$ cat src/rtl/reciprocal_arbiter_if.sv
// Bundle of client-side and reciprocal-unit-side signals for reciprocal_arbiter.
// The arbiter takes the master modport; clients and the unit sit on the slave side.
interface reciprocal_arbiter_if #(
   parameter int N_CLI = 4
);
   localparam int GW = (N_CLI > 1) ? $clog2(N_CLI) : 1;

   logic [N_CLI-1:0]   cli_req;
   logic [8*N_CLI-1:0] cli_A;
   logic [4*N_CLI-1:0] cli_n_iter;
   logic [N_CLI-1:0]   cli_done;
   logic [15:0]        cli_P;
   logic               cli_err;
   logic               busy;
   logic [GW-1:0]      grant_id;
   logic               rcp_req;
   logic [7:0]         rcp_A;
   logic [3:0]         rcp_n_iter;
   logic [15:0]        rcp_P;
   logic               rcp_ack;

   modport master (
      input  cli_req, cli_A, cli_n_iter, rcp_P, rcp_ack,
      output cli_done, cli_P, cli_err, busy, grant_id, rcp_req, rcp_A, rcp_n_iter
   );

   modport slave (
      output cli_req, cli_A, cli_n_iter, rcp_P, rcp_ack,
      input  cli_done, cli_P, cli_err, busy, grant_id, rcp_req, rcp_A, rcp_n_iter
   );
endinterface

$ cat src/rtl/reciprocal_arbiter.sv
// Round-robin arbiter sharing one reciprocal unit among N_CLI clients, with a
// four-phase req/ack sequencer, zero-iteration shortcut and an ack watchdog.
module reciprocal_arbiter #(
   parameter int N_CLI   = 4,
   parameter int TIMEOUT = 4095
) (
   input  logic                 clock,
   input  logic                 rst,
   reciprocal_arbiter_if.master bus
);
   localparam int GW = (N_CLI > 1) ? $clog2(N_CLI) : 1;
   localparam int CW = $clog2(TIMEOUT + 1);
   localparam logic [CW-1:0] CNT_LAST = CW'(TIMEOUT - 1);

   localparam logic [2:0] S_IDLE    = 3'd0;
   localparam logic [2:0] S_ISSUE   = 3'd1;
   localparam logic [2:0] S_RELEASE = 3'd2;
   localparam logic [2:0] S_DONE    = 3'd3;
   localparam logic [2:0] S_ZDONE   = 3'd4;

   logic [2:0]    state_q, state_d;
   logic [GW-1:0] ptr_q, ptr_d;
   logic [GW-1:0] grant_q, grant_d;
   logic          rcp_req_q, rcp_req_d;
   logic [7:0]    a_q, a_d;
   logic [3:0]    n_q, n_d;
   logic [15:0]   res_q, res_d;
   logic          err_q, err_d;
   logic [CW-1:0] cnt_q, cnt_d;
   logic          busy_q, busy_d;

   logic          found;
   logic [GW-1:0] sel;
   int            idx;
   logic [7:0]    a_sel;
   logic [3:0]    n_sel;

   // First requesting client at or after ptr, wrapping around.
   always_comb begin
      found = 1'b0;
      sel   = '0;
      idx   = 0;
      for (int i = 0; i < N_CLI; i++) begin
         idx = int'(ptr_q) + i;
         if (idx >= N_CLI) idx = idx - N_CLI;
         if (!found && bus.cli_req[GW'(idx)]) begin
            found = 1'b1;
            sel   = GW'(idx);
         end
      end
   end

   always_comb begin
      a_sel = '0;
      n_sel = '0;
      for (int i = 0; i < N_CLI; i++) begin
         if (sel == GW'(i)) begin
            a_sel = bus.cli_A[8*i +: 8];
            n_sel = bus.cli_n_iter[4*i +: 4];
         end
      end
   end

   always_comb begin
      state_d   = state_q;
      ptr_d     = ptr_q;
      grant_d   = grant_q;
      rcp_req_d = rcp_req_q;
      a_d       = a_q;
      n_d       = n_q;
      res_d     = res_q;
      err_d     = err_q;
      cnt_d     = cnt_q;
      case (state_q)
         S_IDLE: begin
            // A still-high ack left over from before reset blocks new grants.
            if (found && !bus.rcp_ack) begin
               grant_d = sel;
               a_d     = a_sel;
               n_d     = n_sel;
               res_d   = '0;
               if (n_sel == 4'd0) begin
                  state_d = S_ZDONE;
               end else begin
                  rcp_req_d = 1'b1;
                  cnt_d     = '0;
                  state_d   = S_ISSUE;
               end
            end
         end
         S_ISSUE: begin
            if (bus.rcp_ack) begin
               res_d     = bus.rcp_P;
               rcp_req_d = 1'b0;
               state_d   = S_RELEASE;
            end else if (cnt_q == CNT_LAST) begin
               res_d     = '0;
               err_d     = 1'b1;
               rcp_req_d = 1'b0;
               state_d   = S_RELEASE;
            end else begin
               cnt_d = cnt_q + 1'b1;
            end
         end
         S_RELEASE: begin
            if (!bus.rcp_ack) state_d = S_DONE;
         end
         S_DONE, S_ZDONE: begin
            ptr_d   = (grant_q == GW'(N_CLI - 1)) ? '0 : grant_q + 1'b1;
            err_d   = 1'b0;
            state_d = S_IDLE;
         end
         default: state_d = S_IDLE;
      endcase
      busy_d = (state_d != S_IDLE);
   end

   always_ff @(posedge clock or posedge rst) begin
      if (rst) begin
         state_q   <= S_IDLE;
         ptr_q     <= '0;
         grant_q   <= '0;
         rcp_req_q <= 1'b0;
         a_q       <= '0;
         n_q       <= '0;
         res_q     <= '0;
         err_q     <= 1'b0;
         cnt_q     <= '0;
         busy_q    <= 1'b0;
      end else begin
         state_q   <= state_d;
         ptr_q     <= ptr_d;
         grant_q   <= grant_d;
         rcp_req_q <= rcp_req_d;
         a_q       <= a_d;
         n_q       <= n_d;
         res_q     <= res_d;
         err_q     <= err_d;
         cnt_q     <= cnt_d;
         busy_q    <= busy_d;
      end
   end

   // Result and error are gated so they read zero outside the done cycle.
   always_comb begin
      bus.cli_done = '0;
      bus.cli_P    = '0;
      bus.cli_err  = 1'b0;
      if (state_q == S_DONE || state_q == S_ZDONE) begin
         bus.cli_done[grant_q] = 1'b1;
         bus.cli_P             = (state_q == S_ZDONE) ? 16'h0000 : res_q;
         bus.cli_err           = (state_q == S_ZDONE) | err_q;
      end
   end

   assign bus.busy       = busy_q;
   assign bus.grant_id   = grant_q;
   assign bus.rcp_req    = rcp_req_q;
   assign bus.rcp_A      = a_q;
   assign bus.rcp_n_iter = n_q;
endmodule

$ cat src/flat_wrapper.sv
// flat-port wrapper written by rule: the top's interface ports become plain ports
module reciprocal_arbiter_flat 
#(
   parameter int N_CLI   = 4,
   parameter int TIMEOUT = 4095
)
  (clock, rst, bus_cli_req, bus_cli_A, bus_cli_n_iter, bus_rcp_P, bus_rcp_ack, bus_cli_done, bus_cli_P, bus_cli_err, bus_busy, bus_grant_id, bus_rcp_req, bus_rcp_A, bus_rcp_n_iter);
  reciprocal_arbiter_if #(.N_CLI(N_CLI)) bus_i ();
  input  logic clock;
  input  logic rst;
  input wire logic [$bits(bus_i.cli_req)-1:0] bus_cli_req;
  input wire logic [$bits(bus_i.cli_A)-1:0] bus_cli_A;
  input wire logic [$bits(bus_i.cli_n_iter)-1:0] bus_cli_n_iter;
  input wire logic [$bits(bus_i.rcp_P)-1:0] bus_rcp_P;
  input wire logic [$bits(bus_i.rcp_ack)-1:0] bus_rcp_ack;
  output wire logic [$bits(bus_i.cli_done)-1:0] bus_cli_done;
  output wire logic [$bits(bus_i.cli_P)-1:0] bus_cli_P;
  output wire logic [$bits(bus_i.cli_err)-1:0] bus_cli_err;
  output wire logic [$bits(bus_i.busy)-1:0] bus_busy;
  output wire logic [$bits(bus_i.grant_id)-1:0] bus_grant_id;
  output wire logic [$bits(bus_i.rcp_req)-1:0] bus_rcp_req;
  output wire logic [$bits(bus_i.rcp_A)-1:0] bus_rcp_A;
  output wire logic [$bits(bus_i.rcp_n_iter)-1:0] bus_rcp_n_iter;
  assign bus_i.cli_req = bus_cli_req;
  assign bus_i.cli_A = bus_cli_A;
  assign bus_i.cli_n_iter = bus_cli_n_iter;
  assign bus_i.rcp_P = bus_rcp_P;
  assign bus_i.rcp_ack = bus_rcp_ack;
  assign bus_cli_done = bus_i.cli_done;
  assign bus_cli_P = bus_i.cli_P;
  assign bus_cli_err = bus_i.cli_err;
  assign bus_busy = bus_i.busy;
  assign bus_grant_id = bus_i.grant_id;
  assign bus_rcp_req = bus_i.rcp_req;
  assign bus_rcp_A = bus_i.rcp_A;
  assign bus_rcp_n_iter = bus_i.rcp_n_iter;
  reciprocal_arbiter #(.N_CLI(N_CLI), .TIMEOUT(TIMEOUT)) u_core (.clock(clock), .rst(rst), .bus(bus_i));
endmodule
$ cat config.mk
export PLATFORM = asap7
export DESIGN_NAME = reciprocal_arbiter_flat
export DESIGN_NICKNAME = d
export VERILOG_FILES = /design/src/rtl/reciprocal_arbiter_if.sv /design/src/rtl/reciprocal_arbiter.sv /design/src/flat_wrapper.sv
export SDC_FILE = /design/constraint.sdc
export NUM_CORES = 1
export LEC_CHECK = 0
export ABC_AREA = 1
export BUFFER_PORTS_ARGS = -buffer_cell BUFx2_ASAP7_75t_R
export CAP_MARGIN = 20
export CORE_MARGIN = 1
export CORE_UTILIZATION = 45
export CORNER = BC
export CTS_BUF_LIST = BUFx2_ASAP7_75t_R
export DETAILED_ROUTE_END_ITERATION = 10
export PLACE_DENSITY = 0.75
export SLEW_MARGIN = 20
export SYNTH_ARGS = -nofsm -noshare
export SYNTH_HDL_FRONTEND = slang
export SYNTH_SLANG_ARGS = --single-unit
$ cat constraint.sdc
# times in ps, capacitances in fF
create_clock -name clock -period 410 [get_ports clock]
set_input_delay 20.5 -clock clock [delete_from_list [all_inputs] [get_ports clock]]
set_output_delay 20.5 -clock clock [all_outputs]
set_load 0.5 [all_outputs]
==> impl_metrics.csv, run 1 <==
group,metric,value,unit
timing,rsz0062_at_grt,"no",
worst_setup_path,worstSetupPathType,"flip-flop to flip-flop",
global_route,grt_max_degree,31,
detailed_routing,drt-pass1-iter-count,4,
global_route,grt_first_pass_wirelength,1800,um
timing,tightest_slew,147.7,ps
synthesis,synthesis.instances,414,
worst_setup_path,critPathLaunchType,"flip-flop",
detailed_routing,maxUsedRoutingLayer,"M5",
worst_setup_path,cp.required,439,ps
power,power.share.sequential,0.225,
detailed_routing,drcViolationCount,0,
detailed_routing,postRouteAntennaNets,0,
timing,min_period_over_period,0.9248,
power,power.internal,0.6353,mW
clock_network,postCtsResizedCells,0,
floorplan,die_area,166.1,sq um
timing,fmax,2.637,GHz
detailed_routing,drt-total-wl,1064,um
global_route,grt_pass1_vias,4052,
detailed_routing,via_per_inst,6.060,
floorplan,dieWidth,12.89,um
placed_design,routabilityCongestion,0.5480,
placed_design,dp_slack,14.46,ps
synthesis,syn_avg_cell_area,0.1289,sq um
clock_network,cts_max_level,2,
synthesis,synthFlopType,"DFFASRHQNx1",
power,pwr-share-clk,0.060,
placed_design,port_buffers,107,
synthesis,yosysWarnings,1,
power,ir_drop,7.670,mV
placed_design,dp_hpwl,835.6,um
job,drv_cap,0,
synthesis,synth_async_sr_flop_share,1.000,
clock_network,cts_tree,"built",
synthesis,seq_area_frac_synth,0.3553,
clock_network,ctsRootBufferMaster,"BUFx2",
floorplan,core-area,117.2,sq um
floorplan,die_y,12.89,um
detailed_routing,wl_m4,137,um
floorplan,start_util,0.4551,
final_layout,drive_gt1_frac,0.3818,
worst_setup_path,cp-end-kind,"flip-flop",
global_route,track_usage,0.08034,
timing,setup_viol,0,
worst_hold_path,min_path_type,"input pin to flip-flop",
final_layout,syn_to_final_growth,25.12,%
worst_setup_path,path_cells,"BUFx3 > XOR2x1 > OAI21x1 > NAND2x2 > INVx2 > NAND2x2 > NOR2x1 > INVx1 > OAI21x1 > OAI21x1 > NAND2x1 > AOI21x1 > NAND2x2 > NOR3x1 > OAI21x1 > NAND2x2",
synthesis,yosysTopAreaCell,"DFFASRHQNx1",
detailed_routing,num_vias,4072,
timing,worst_clock_skew,5.114,ps
timing,period_needed,379.2,ps
worst_setup_path,critPathMaxStageDelay,52,ps
synthesis,synth_common_cells,"78 x INVx1, 50 x DFFASRHQNx1, 40 x NAND2x1, 29 x NAND2x2, 26 x OAI21x1",
timing,maxSlewViolCount,0,
detailed_routing,wl_m3,515,um
synthesis,ys_types,29,
worst_setup_path,cp_data_arrival_time,408,ps
synthesis,synth-seq-cells,50,
floorplan,ios,108,
timing,relSlewSlack,0.5385,
synthesis,synth_top_area_frac,0.3553,
synthesis,synthesis.area,53.35,sq um
detailed_routing,wire_per_inst,1.583,um
detailed_routing,wl_m2,383,um
global_route,overflow,0,
final_layout,num_antenna_cells,0,
power,powerDensity,20220,nW/um^2
floorplan,rows,40,
clock_network,cts_sinks,50,
synthesis,synth.most_common_cell,"INVx1",
power,swShare,0.5292,
power,power_frac_comb,0.715,
timing,tns,0,ps
clock_network,clk_latency,43,ps
power,p_switching,0.7140,mW
final_layout,final_net_count,662,
clock_network,cts_max_path_buffers,2,
worst_setup_path,slowest_stage,"NOR3x1",
timing,setup_ws,30.83,ps
clock_network,cts_made_buffers,5,
worst_setup_path,cp_max_fo,13,
timing,finalHoldViolations,0,
power,power_leakage,33.61,nW
detailed_routing,drtIter0Drc,67,
synthesis,synth_area_leaders,"DFFASRHQNx1 36%, NAND2x2 7.9%, NAND2x1 6.6%",
status,status,"finished clean",
clock_network,clk_pin_slew_worst_paths,34,ps
final_layout,fillers,631,
-- logic make-up after synthesis --
logic type,Yosys count,share of synthesized area
flops,50,0.3553
compound gates,107,0.2290
other cells,1,0.0008199
simple gates,155,0.3055
buf+inv,99,0.1028
xor+xnor,2,0.006559
-- layout by cell type, fill, tap and decap left out, drive strengths merged, types with 2 or more instances in the layout --
cell and instances:
AND4 3, NAND2 69, DFFASRHQN 50, OR2 2, OA22 7, AO32 17
OAI21 26, AO21 20, NOR3 2, AND2 24, NAND3 7, NOR2 27
INV 84, TIEHI 50, AND3 21, AO221 7, OA21 8, BUF 144
AOI21 21
-- sequential cells by signal (all words and copies together), names as in the netlist --
| name | flops |
|---|---|
| u_core.res_q | 16 |
| u_core.bus.rcp_n_iter | 4 |
| u_core.bus.rcp_A | 8 |
| u_core.ptr_q | 2 |
| u_core.bus.grant_id | 2 |
| u_core.state_q | 3 |
| u_core.bus.busy | 1 |
| u_core.bus.rcp_req | 1 |
| u_core.err_q | 1 |
| u_core.cnt_q | 12 |
-- routing by layer --
| layer | track usage | vias to the layer above |
|---|---|---|
| M5 | 0.01839 | 0 |
| M4 | 0.04425 | 36 |
| M6 | 0 | 0 |
| M1 | - | 1641 |
| M7 | 0 | - |
| M2 | 0.1666 | 2156 |
| M3 | 0.1641 | 239 |
-- final cells by class --
class	count	area [sq um]	share of cell area
Inverter	81	3.601	0.05395
Tie cell	50	2.187	0.03277
Multi-Input combinational cell	264	28.87	0.4325
Timing Repair Buffer	139	10.24	0.1533
Sequential cell	50	18.95	0.2840
Clock buffer	5	0.3645	0.005461
Clock inverter	3	0.2041	0.003058
Tap cell	80	2.333	0.03495
-- power groups by stage --
stage	registers (mW)	logic, mW	clock network [mW]
3_3_place_gp	0.309	0.941	0
6_report	0.304	0.965	0.0805
4_1_cts	0.304	0.964	0.0822
3_5_place_dp	0.310	0.954	0
2_1_floorplan	0.306	0.864	0
5_1_grt	0.308	1.01	0.0869
-- worst paths after layout --
kind	startpoint	depth (start not counted)	end	slack (ps)
setup / recovery	u_core.ptr_q[0]	16	u_core.cnt_q[9]	31
hold / removal	bus_rcp_P[11]	3	u_core.res_q[11]	2
setup reg to reg	u_core.ptr_q[0]	16	u_core.cnt_q[9]	31
hold reg to reg	u_core.bus.rcp_req	1	u_core.bus.rcp_req	42
max in group asynchronous	rst	3	u_core.res_q[8]	315
min in group asynchronous	rst	2	u_core.bus.rcp_A[4]	7
-- worst max-delay path: cells and delay by family, from the launching register on --
kind	cells	cell delay [ps]
compound gates	5	106
xor+xnor	1	25
simple gates	7	133
buf+inv	3	51
flops	1	44
-- through the flow --
stage	util	hold slack, ps	instance area (sq um)	std cells	power [mW]
after CTS	0.5655	0.4913	66.30	666	1.351
after detailed placement	0.5483	37.73	64.27	638	1.264
after global placement	0.5483	37.16	64.27	638	1.250
after floorplan	-	23.84	55.49	463	1.169
after global routing	0.5694	0.02048	66.75	672	1.409
final	0.5694	2.065	66.75	672	1.349
-- timing repair --
action | 4_1_cts | 5_1_grt
endpoints found under the hold margin | 17 | 5
setup buffers | 0 | 1
setup endpoints to repair | 0 | 12
hold buffers | 20 | 5
No activity file was read; power rests on OpenSTA's default activity.
==> inputs of run 2 (changes only) <==
--- a/config.mk
+++ b/config.mk
@@ -13,7 +13,8 @@
 export CORNER = BC
 export CTS_BUF_LIST = BUFx2_ASAP7_75t_R
 export DETAILED_ROUTE_END_ITERATION = 10
-export PLACE_DENSITY = 0.75
+export PLACE_DENSITY = 0.8
+export REMOVE_ABC_BUFFERS = 1
 export SLEW_MARGIN = 20
 export SYNTH_ARGS = -nofsm -noshare
 export SYNTH_HDL_FRONTEND = slang
==> run 2 against run 1 <==
  * The flow now finishes with violations (hold timing)
  * Non-clock buffer count rose by 16
  * Clock skew rose by 0.97 ps
  * Via count rose by 2.6%
  * Routed wire length rose by 6.3%
  * Setup slack got worse by 16 ps
  * Critical path depth did not move
  * Cell area rose by 2.0%
  * Highest routed layer unchanged
==> impl_metrics.csv, run 2 (synthesis gave the netlist of run 1 again) <==
group,metric,value,unit
status,status,"finished, violations left",
status,violations,"hold timing",
detailed_routing,via_per_inst,6.071,
detailed_routing,drt-pass1-iter-count,4,
timing,period_needed,395.6,ps
worst_setup_path,critPathLaunchType,"flip-flop",
floorplan,rows,40,
detailed_routing,postRouteAntennaNets,0,
timing,relSlewSlack,0.5790,
final_layout,num_antenna_cells,0,
global_route,overflow,0,
worst_setup_path,r2r_end,"u_core.cnt_q[1]",
worst_setup_path,crit_end,"u_core.cnt_q[1]",
clock_network,clk_latency,44,ps
power,powerDensity,20560,nW/um^2
placed_design,routabilityCongestion,0.5475,
worst_setup_path,cp.required,440,ps
clock_network,cts_max_level,2,
timing,min_period_over_period,0.9648,
final_layout,top_register,"u_core.res_q",
worst_setup_path,startpoint,"u_core.ptr_q[1]",
clock_network,cts_made_buffers,5,
timing,rsz0062_at_grt,"no",
final_layout,syn_to_final_growth,27.58,%
global_route,grt_max_degree,51,
worst_setup_path,r2r_cells,16,
placed_design,dp_slack,7.356,ps
timing,tns,0,ps
timing,fmax,2.528,GHz
global_route,track_usage,0.08513,
timing,hold_ws,-1.620,ps
timing,setup_viol,0,
floorplan,die_area,166.1,sq um
worst_setup_path,cp_data_arrival_time,426,ps
final_layout,final_common_cell,"BUFx2",
detailed_routing,drcViolationCount,0,
final_layout,final_net_count,678,
worst_setup_path,r2r_slack,14,ps
worst_hold_path,min_path_type,"input pin to async pin",
floorplan,start_util,0.4551,
detailed_routing,wl_m3,560,um
detailed_routing,drt-total-wl,1131,um
detailed_routing,wl_m4,163,um
clock_network,cts_max_path_buffers,2,
timing,setup_ws,14.43,ps
clock_network,ctsRootBufferMaster,"BUFx2",
global_route,grt_pass1_vias,4075,
worst_setup_path,cp-end-kind,"flip-flop",
worst_setup_path,cp_max_fo,13,
worst_setup_path,worstSetupPathType,"flip-flop to flip-flop",
final_layout,final_cell_mix,"146 x BUFx2, 78 x INVx1, 50 x DFFASRHQNx1, 50 x TIEHIx1, 40 x NAND2x1",
clock_network,cts_sinks,50,
floorplan,die_y,12.89,um
clock_network,cts_tree,"built",
placed_design,dp_hpwl,866,um
power,ir_drop,7.656,mV
final_layout,largest_register_ffs,16,
clock_network,postCtsResizedCells,0,
timing,worst_clock_skew,6.086,ps
clock_network,clk_pin_slew_worst_paths,35,ps
timing,maxSlewViolCount,0,
global_route,grt_first_pass_wirelength,1874,um
detailed_routing,wl_m2,382,um
power,power_leakage,34.58,nW
detailed_routing,num_vias,4177,
timing,tightest_slew,134.7,ps
floorplan,dieWidth,12.89,um
timing,finalHoldViolations,2,
detailed_routing,wire_per_inst,1.644,um
detailed_routing,drtIter0Drc,91,
worst_setup_path,rr_startpoint,"u_core.ptr_q[1]",
placed_design,port_buffers,107,
floorplan,core-area,117.2,sq um
final_layout,drive_gt1_frac,0.3980,
job,drv_cap,0,
floorplan,ios,108,
run 2: cell types whose count changed in the layout (fill, tap and decap cells not counted):
cell    previous run  this run
INVx3              1         2
BUFx6f             0         1
BUFx2            137       146
BUFx3              7        13
INVx4              1         0
run 2: how the worst min path moves through the flow:
stage,startpoint,endpoint,slack [ps],cells past startpoint
2_1_floorplan,bus_cli_A[21],u_core.bus.rcp_A[5],24,2
3_3_place_gp,bus_cli_A[21],u_core.bus.rcp_A[5],37,3
3_5_place_dp,bus_rcp_P[1],u_core.res_q[1],38,2
4_1_cts,bus_rcp_P[3],u_core.res_q[3],1,3
5_1_grt,bus_rcp_P[2],u_core.res_q[2],0.08,3
6_report,rst,u_core.bus.rcp_A[1],-2,3
run 2: what timing repair did:
action | in CTS | in global routing
hold endpoints to repair | 17 | 7
pin swaps | 0 | 1
hold buffers | 26 | 8
endpoints found under the setup margin | 2 | 12
setup buffers | 1 | 6
run 2: metal layers:
layer / vias up / global-route usage / part of all wire
M6: 0 / 0 / 0
M4: 34 / 0.04954 / 0.14
M3: 277 / 0.1765 / 0.50
M2: 2193 / 0.1717 / 0.34
M7: - / 0 / 0
M5: 0 / 0.01888 / 0.022
M1: 1673 / - / -
run 2: metrics by stage:
step	utilization	cell area, sq um	power [mW]	std cells	hold WS (ps)
floorplan	-	53.61	1.103	445	23.84
global placement	0.5490	64.36	1.249	639	37.10
detailed placement	0.5490	64.36	1.266	639	37.84
CTS	0.5711	66.95	1.359	674	1.416
global route	0.5806	68.06	1.456	688	0.08344
finish	0.5806	68.06	1.400	688	-1.620
run 2: where the power goes:
group / switching (mW) / internal [mW]
Sequential: 0.0409 / 0.267
Combinational: 0.629 / 0.383
Clock: 0.0603 / 0.0199
run 2: final cells by class:
type / count / area, sq um
fillers: 611 / 49.16
inverters: 81 / 3.601
repair buffers: 155 / 11.56
well taps: 80 / 2.333
clock buffers: 5 / 0.3645
tie cells: 50 / 2.187
flip-flops and latches: 50 / 18.95
clock inverters: 3 / 0.1895
multi-input cells: 264 / 28.87
run 2: critical path, stage by stage, from the launching register on:
cell and delay (ps):
DFFASRHQNx1 68, XOR2x1 28, OAI21x1 22, NAND2x2 21, INVx2 9, NAND2x2 12
NOR2x1 13, AOI21x1 31, NOR2x2 32, NAND2x1 17, AOI21x1 16, NAND2x2 18
NOR2x2 12, AOI21x1 10, BUFx3 36, NAND2x2 12, NAND2x2 8
==> inputs of run 3 (changes only) <==
==> constraint.sdc (replaced) <==
# times in ps, capacitances in fF
create_clock -name clock -period 395 [get_ports clock]
set_input_delay 19.75 -clock clock [delete_from_list [all_inputs] [get_ports clock]]
set_output_delay 19.75 -clock clock [all_outputs]
set_load 0.5 [all_outputs]
==> run 3 against run 2 <==
  * The run now ends clean
  * Via count fell by 0.45%
  * Die area did not move
  * Fmax rose by 3.5%
==> impl_metrics.csv, run 3 (synthesis gave the netlist of run 1 again) <==
group,metric,value,unit
status,status,"finished clean",
detailed_routing,drt-total-wl,1110,um
placed_design,post_dp_cell_area,64.27,sq um
detailed_routing,drt-pass1-iter-count,4,
worst_setup_path,cp-end-kind,"flip-flop",
timing,setup_viol,0,
worst_setup_path,cp.required,424,ps
floorplan,core-area,117.2,sq um
clock_network,cts_max_level,2,
job,drv_cap,0,
final_layout,final_cell_mix,"150 x BUFx2, 78 x INVx1, 50 x DFFASRHQNx1, 50 x TIEHIx1, 40 x NAND2x1",
detailed_routing,wl_m4,173,um
final_layout,top_register,"u_core.res_q",
final_layout,drive_gt1_frac,0.3957,
clock_network,ctsRootBufferMaster,"BUFx2",
placed_design,port_buffers,107,
worst_setup_path,cp_max_fo,13,
timing,worst_clock_skew,4.831,ps
power,power,1.414,mW
timing,setup_ws,12.91,ps
placed_design,routabilityCongestion,0.5433,
final_layout,stdcell_area,67.74,sq um
floorplan,die_y,12.89,um
timing,rsz0062_at_grt,"no",
final_layout,fillers,592,
worst_setup_path,critPathLaunchType,"flip-flop",
clock_network,cts_sinks,50,
detailed_routing,postRouteAntennaNets,0,
final_layout,num_antenna_cells,0,
detailed_routing,drcViolationCount,0,
final_layout,final_net_count,674,
timing,period_needed,382.1,ps
power,ir_drop,8.732,mV
detailed_routing,num_vias,4158,
timing,fmax,2.617,GHz
timing,maxSlewViolCount,0,
detailed_routing,maxUsedRoutingLayer,"M5",
final_layout,final_common_cell,"BUFx2",
detailed_routing,via_per_inst,6.079,
clock_network,clk_pin_slew_worst_paths,34,ps
floorplan,ios,108,
worst_setup_path,cp_data_arrival_time,411,ps
detailed_routing,wl_m2,379,um
timing,finalHoldViolations,0,
final_layout,layoutNonFillerInstCount,684,
worst_setup_path,startpoint,"u_core.ptr_q[0]",
placed_design,dp_hpwl,853.2,um
global_route,grt_first_pass_wirelength,1824,um
clock_network,cts_tree,"built",
global_route,grt_pass1_vias,3964,
power,powerDensity,20880,nW/um^2
power,power_leakage,34.14,nW
worst_setup_path,crit_end,"u_core.cnt_q[11]",
global_route,track_usage,0.08388,
final_layout,syn_to_final_growth,26.98,%
floorplan,rows,40,
floorplan,die_area,166.1,sq um
final_layout,largest_register_ffs,16,
clock_network,cts_max_path_buffers,2,
global_route,grt_max_degree,31,
worst_setup_path,r2r_cells,17,
timing,relSlewSlack,0.4734,
final_layout,final_util,0.5779,
worst_hold_path,min_path_type,"input pin to flip-flop",
timing,min_period_over_period,0.9673,
floorplan,dieWidth,12.89,um
timing,tightest_slew,168.5,ps
detailed_routing,wl_m3,534,um
worst_setup_path,r2r_slack,13,ps
worst_setup_path,r2r_end,"u_core.cnt_q[11]",
worst_setup_path,worstSetupPathType,"flip-flop to flip-flop",
placed_design,dp_slack,0.5777,ps
worst_setup_path,rr_startpoint,"u_core.ptr_q[0]",
detailed_routing,drtIter0Drc,105,
detailed_routing,wire_per_inst,1.623,um
global_route,overflow,0,
clock_network,clk_latency,43,ps
floorplan,start_util,0.4551,
placed_design,placed_cells,638,
clock_network,cts_made_buffers,5,
[run 3: changes by cell type in the layout (fill, tap and decap cells not counted), sizes merged]
cell / before / now
BUF: 160 / 157
INV: 84 / 83
[run 3: how the worst min path moves through the flow]
stage / from / end / slack [ps] / depth (start not counted)
finish: bus_cli_A[27] / u_core.bus.rcp_A[3] / 3 / 3
global route: bus_cli_A[28] / u_core.bus.rcp_A[4] / 0.3 / 3
CTS: bus_rcp_P[9] / u_core.res_q[9] / 0.001 / 3
detailed placement: bus_cli_A[21] / u_core.bus.rcp_A[5] / 37 / 3
global placement: bus_cli_A[21] / u_core.bus.rcp_A[5] / 36 / 3
floorplan: bus_cli_A[21] / u_core.bus.rcp_A[5] / 23 / 2
[run 3: layout make-up]
| cell class | count | area, sq um | share of cell area |
|---|---|---|---|
| tap | 80 | 2.333 | 0.03444 |
| clock buffer | 6 | 0.4374 | 0.006457 |
| clock inverter | 2 | 0.1166 | 0.001722 |
| inverter | 81 | 3.601 | 0.05316 |
| multi-input combinational | 264 | 29.00 | 0.4281 |
| sequential | 50 | 18.95 | 0.2798 |
| tie | 50 | 2.187 | 0.03229 |
| timing repair buffer | 151 | 11.11 | 0.1640 |
[run 3: critical path, cell delays in order (launching register included)]
cell         delay [ps]
DFFASRHQNx1          45
BUFx3                30
XOR2x1               25
OAI21x1              21
NAND2x2              20
INVx2                 9
NAND2x2              12
NOR2x1               13
AOI21x1              31
NOR2x2               24
NAND2x1              14
AOI21x1              15
NAND2x2              19
NOR2x2               12
AOI21x1               9
BUFx3                35
NAND2x2              12
NAND2x2               8
[run 3: per-layer routing]
metal  up-vias  global-route usage
M1        1665                   -
M2        2207              0.1721
M3         257              0.1676
M4          29             0.05315
M5           0             0.01938
M6           0                   0
M7           -                   0
[run 3: report_power, final]
part | switching, mW | leakage (nW) | internal [mW]
Combinational | 0.651 | 28.4 | 0.365
Sequential | 0.0381 | 5.45 | 0.277
Clock | 0.0612 | 0.326 | 0.0223
[run 3: repair_timing]
action	in CTS	in global routing
gates resized for setup	0	1
hold endpoints to repair	17	6
setup buffers	1	0
cloned	0	0
pin swaps	1	0
endpoints found under the setup margin	12	6
hold buffers	31	6
[run 3: per-stage QoR]
step / setup TNS, ps / hold WS (ps)
2_1_floorplan: -700.8 / 23.09
3_3_place_gp: 0 / 36.41
3_5_place_dp: 0 / 36.99
4_1_cts: 0 / 0.001187
5_1_grt: 0 / 0.3158
6_report: 0 / 2.664
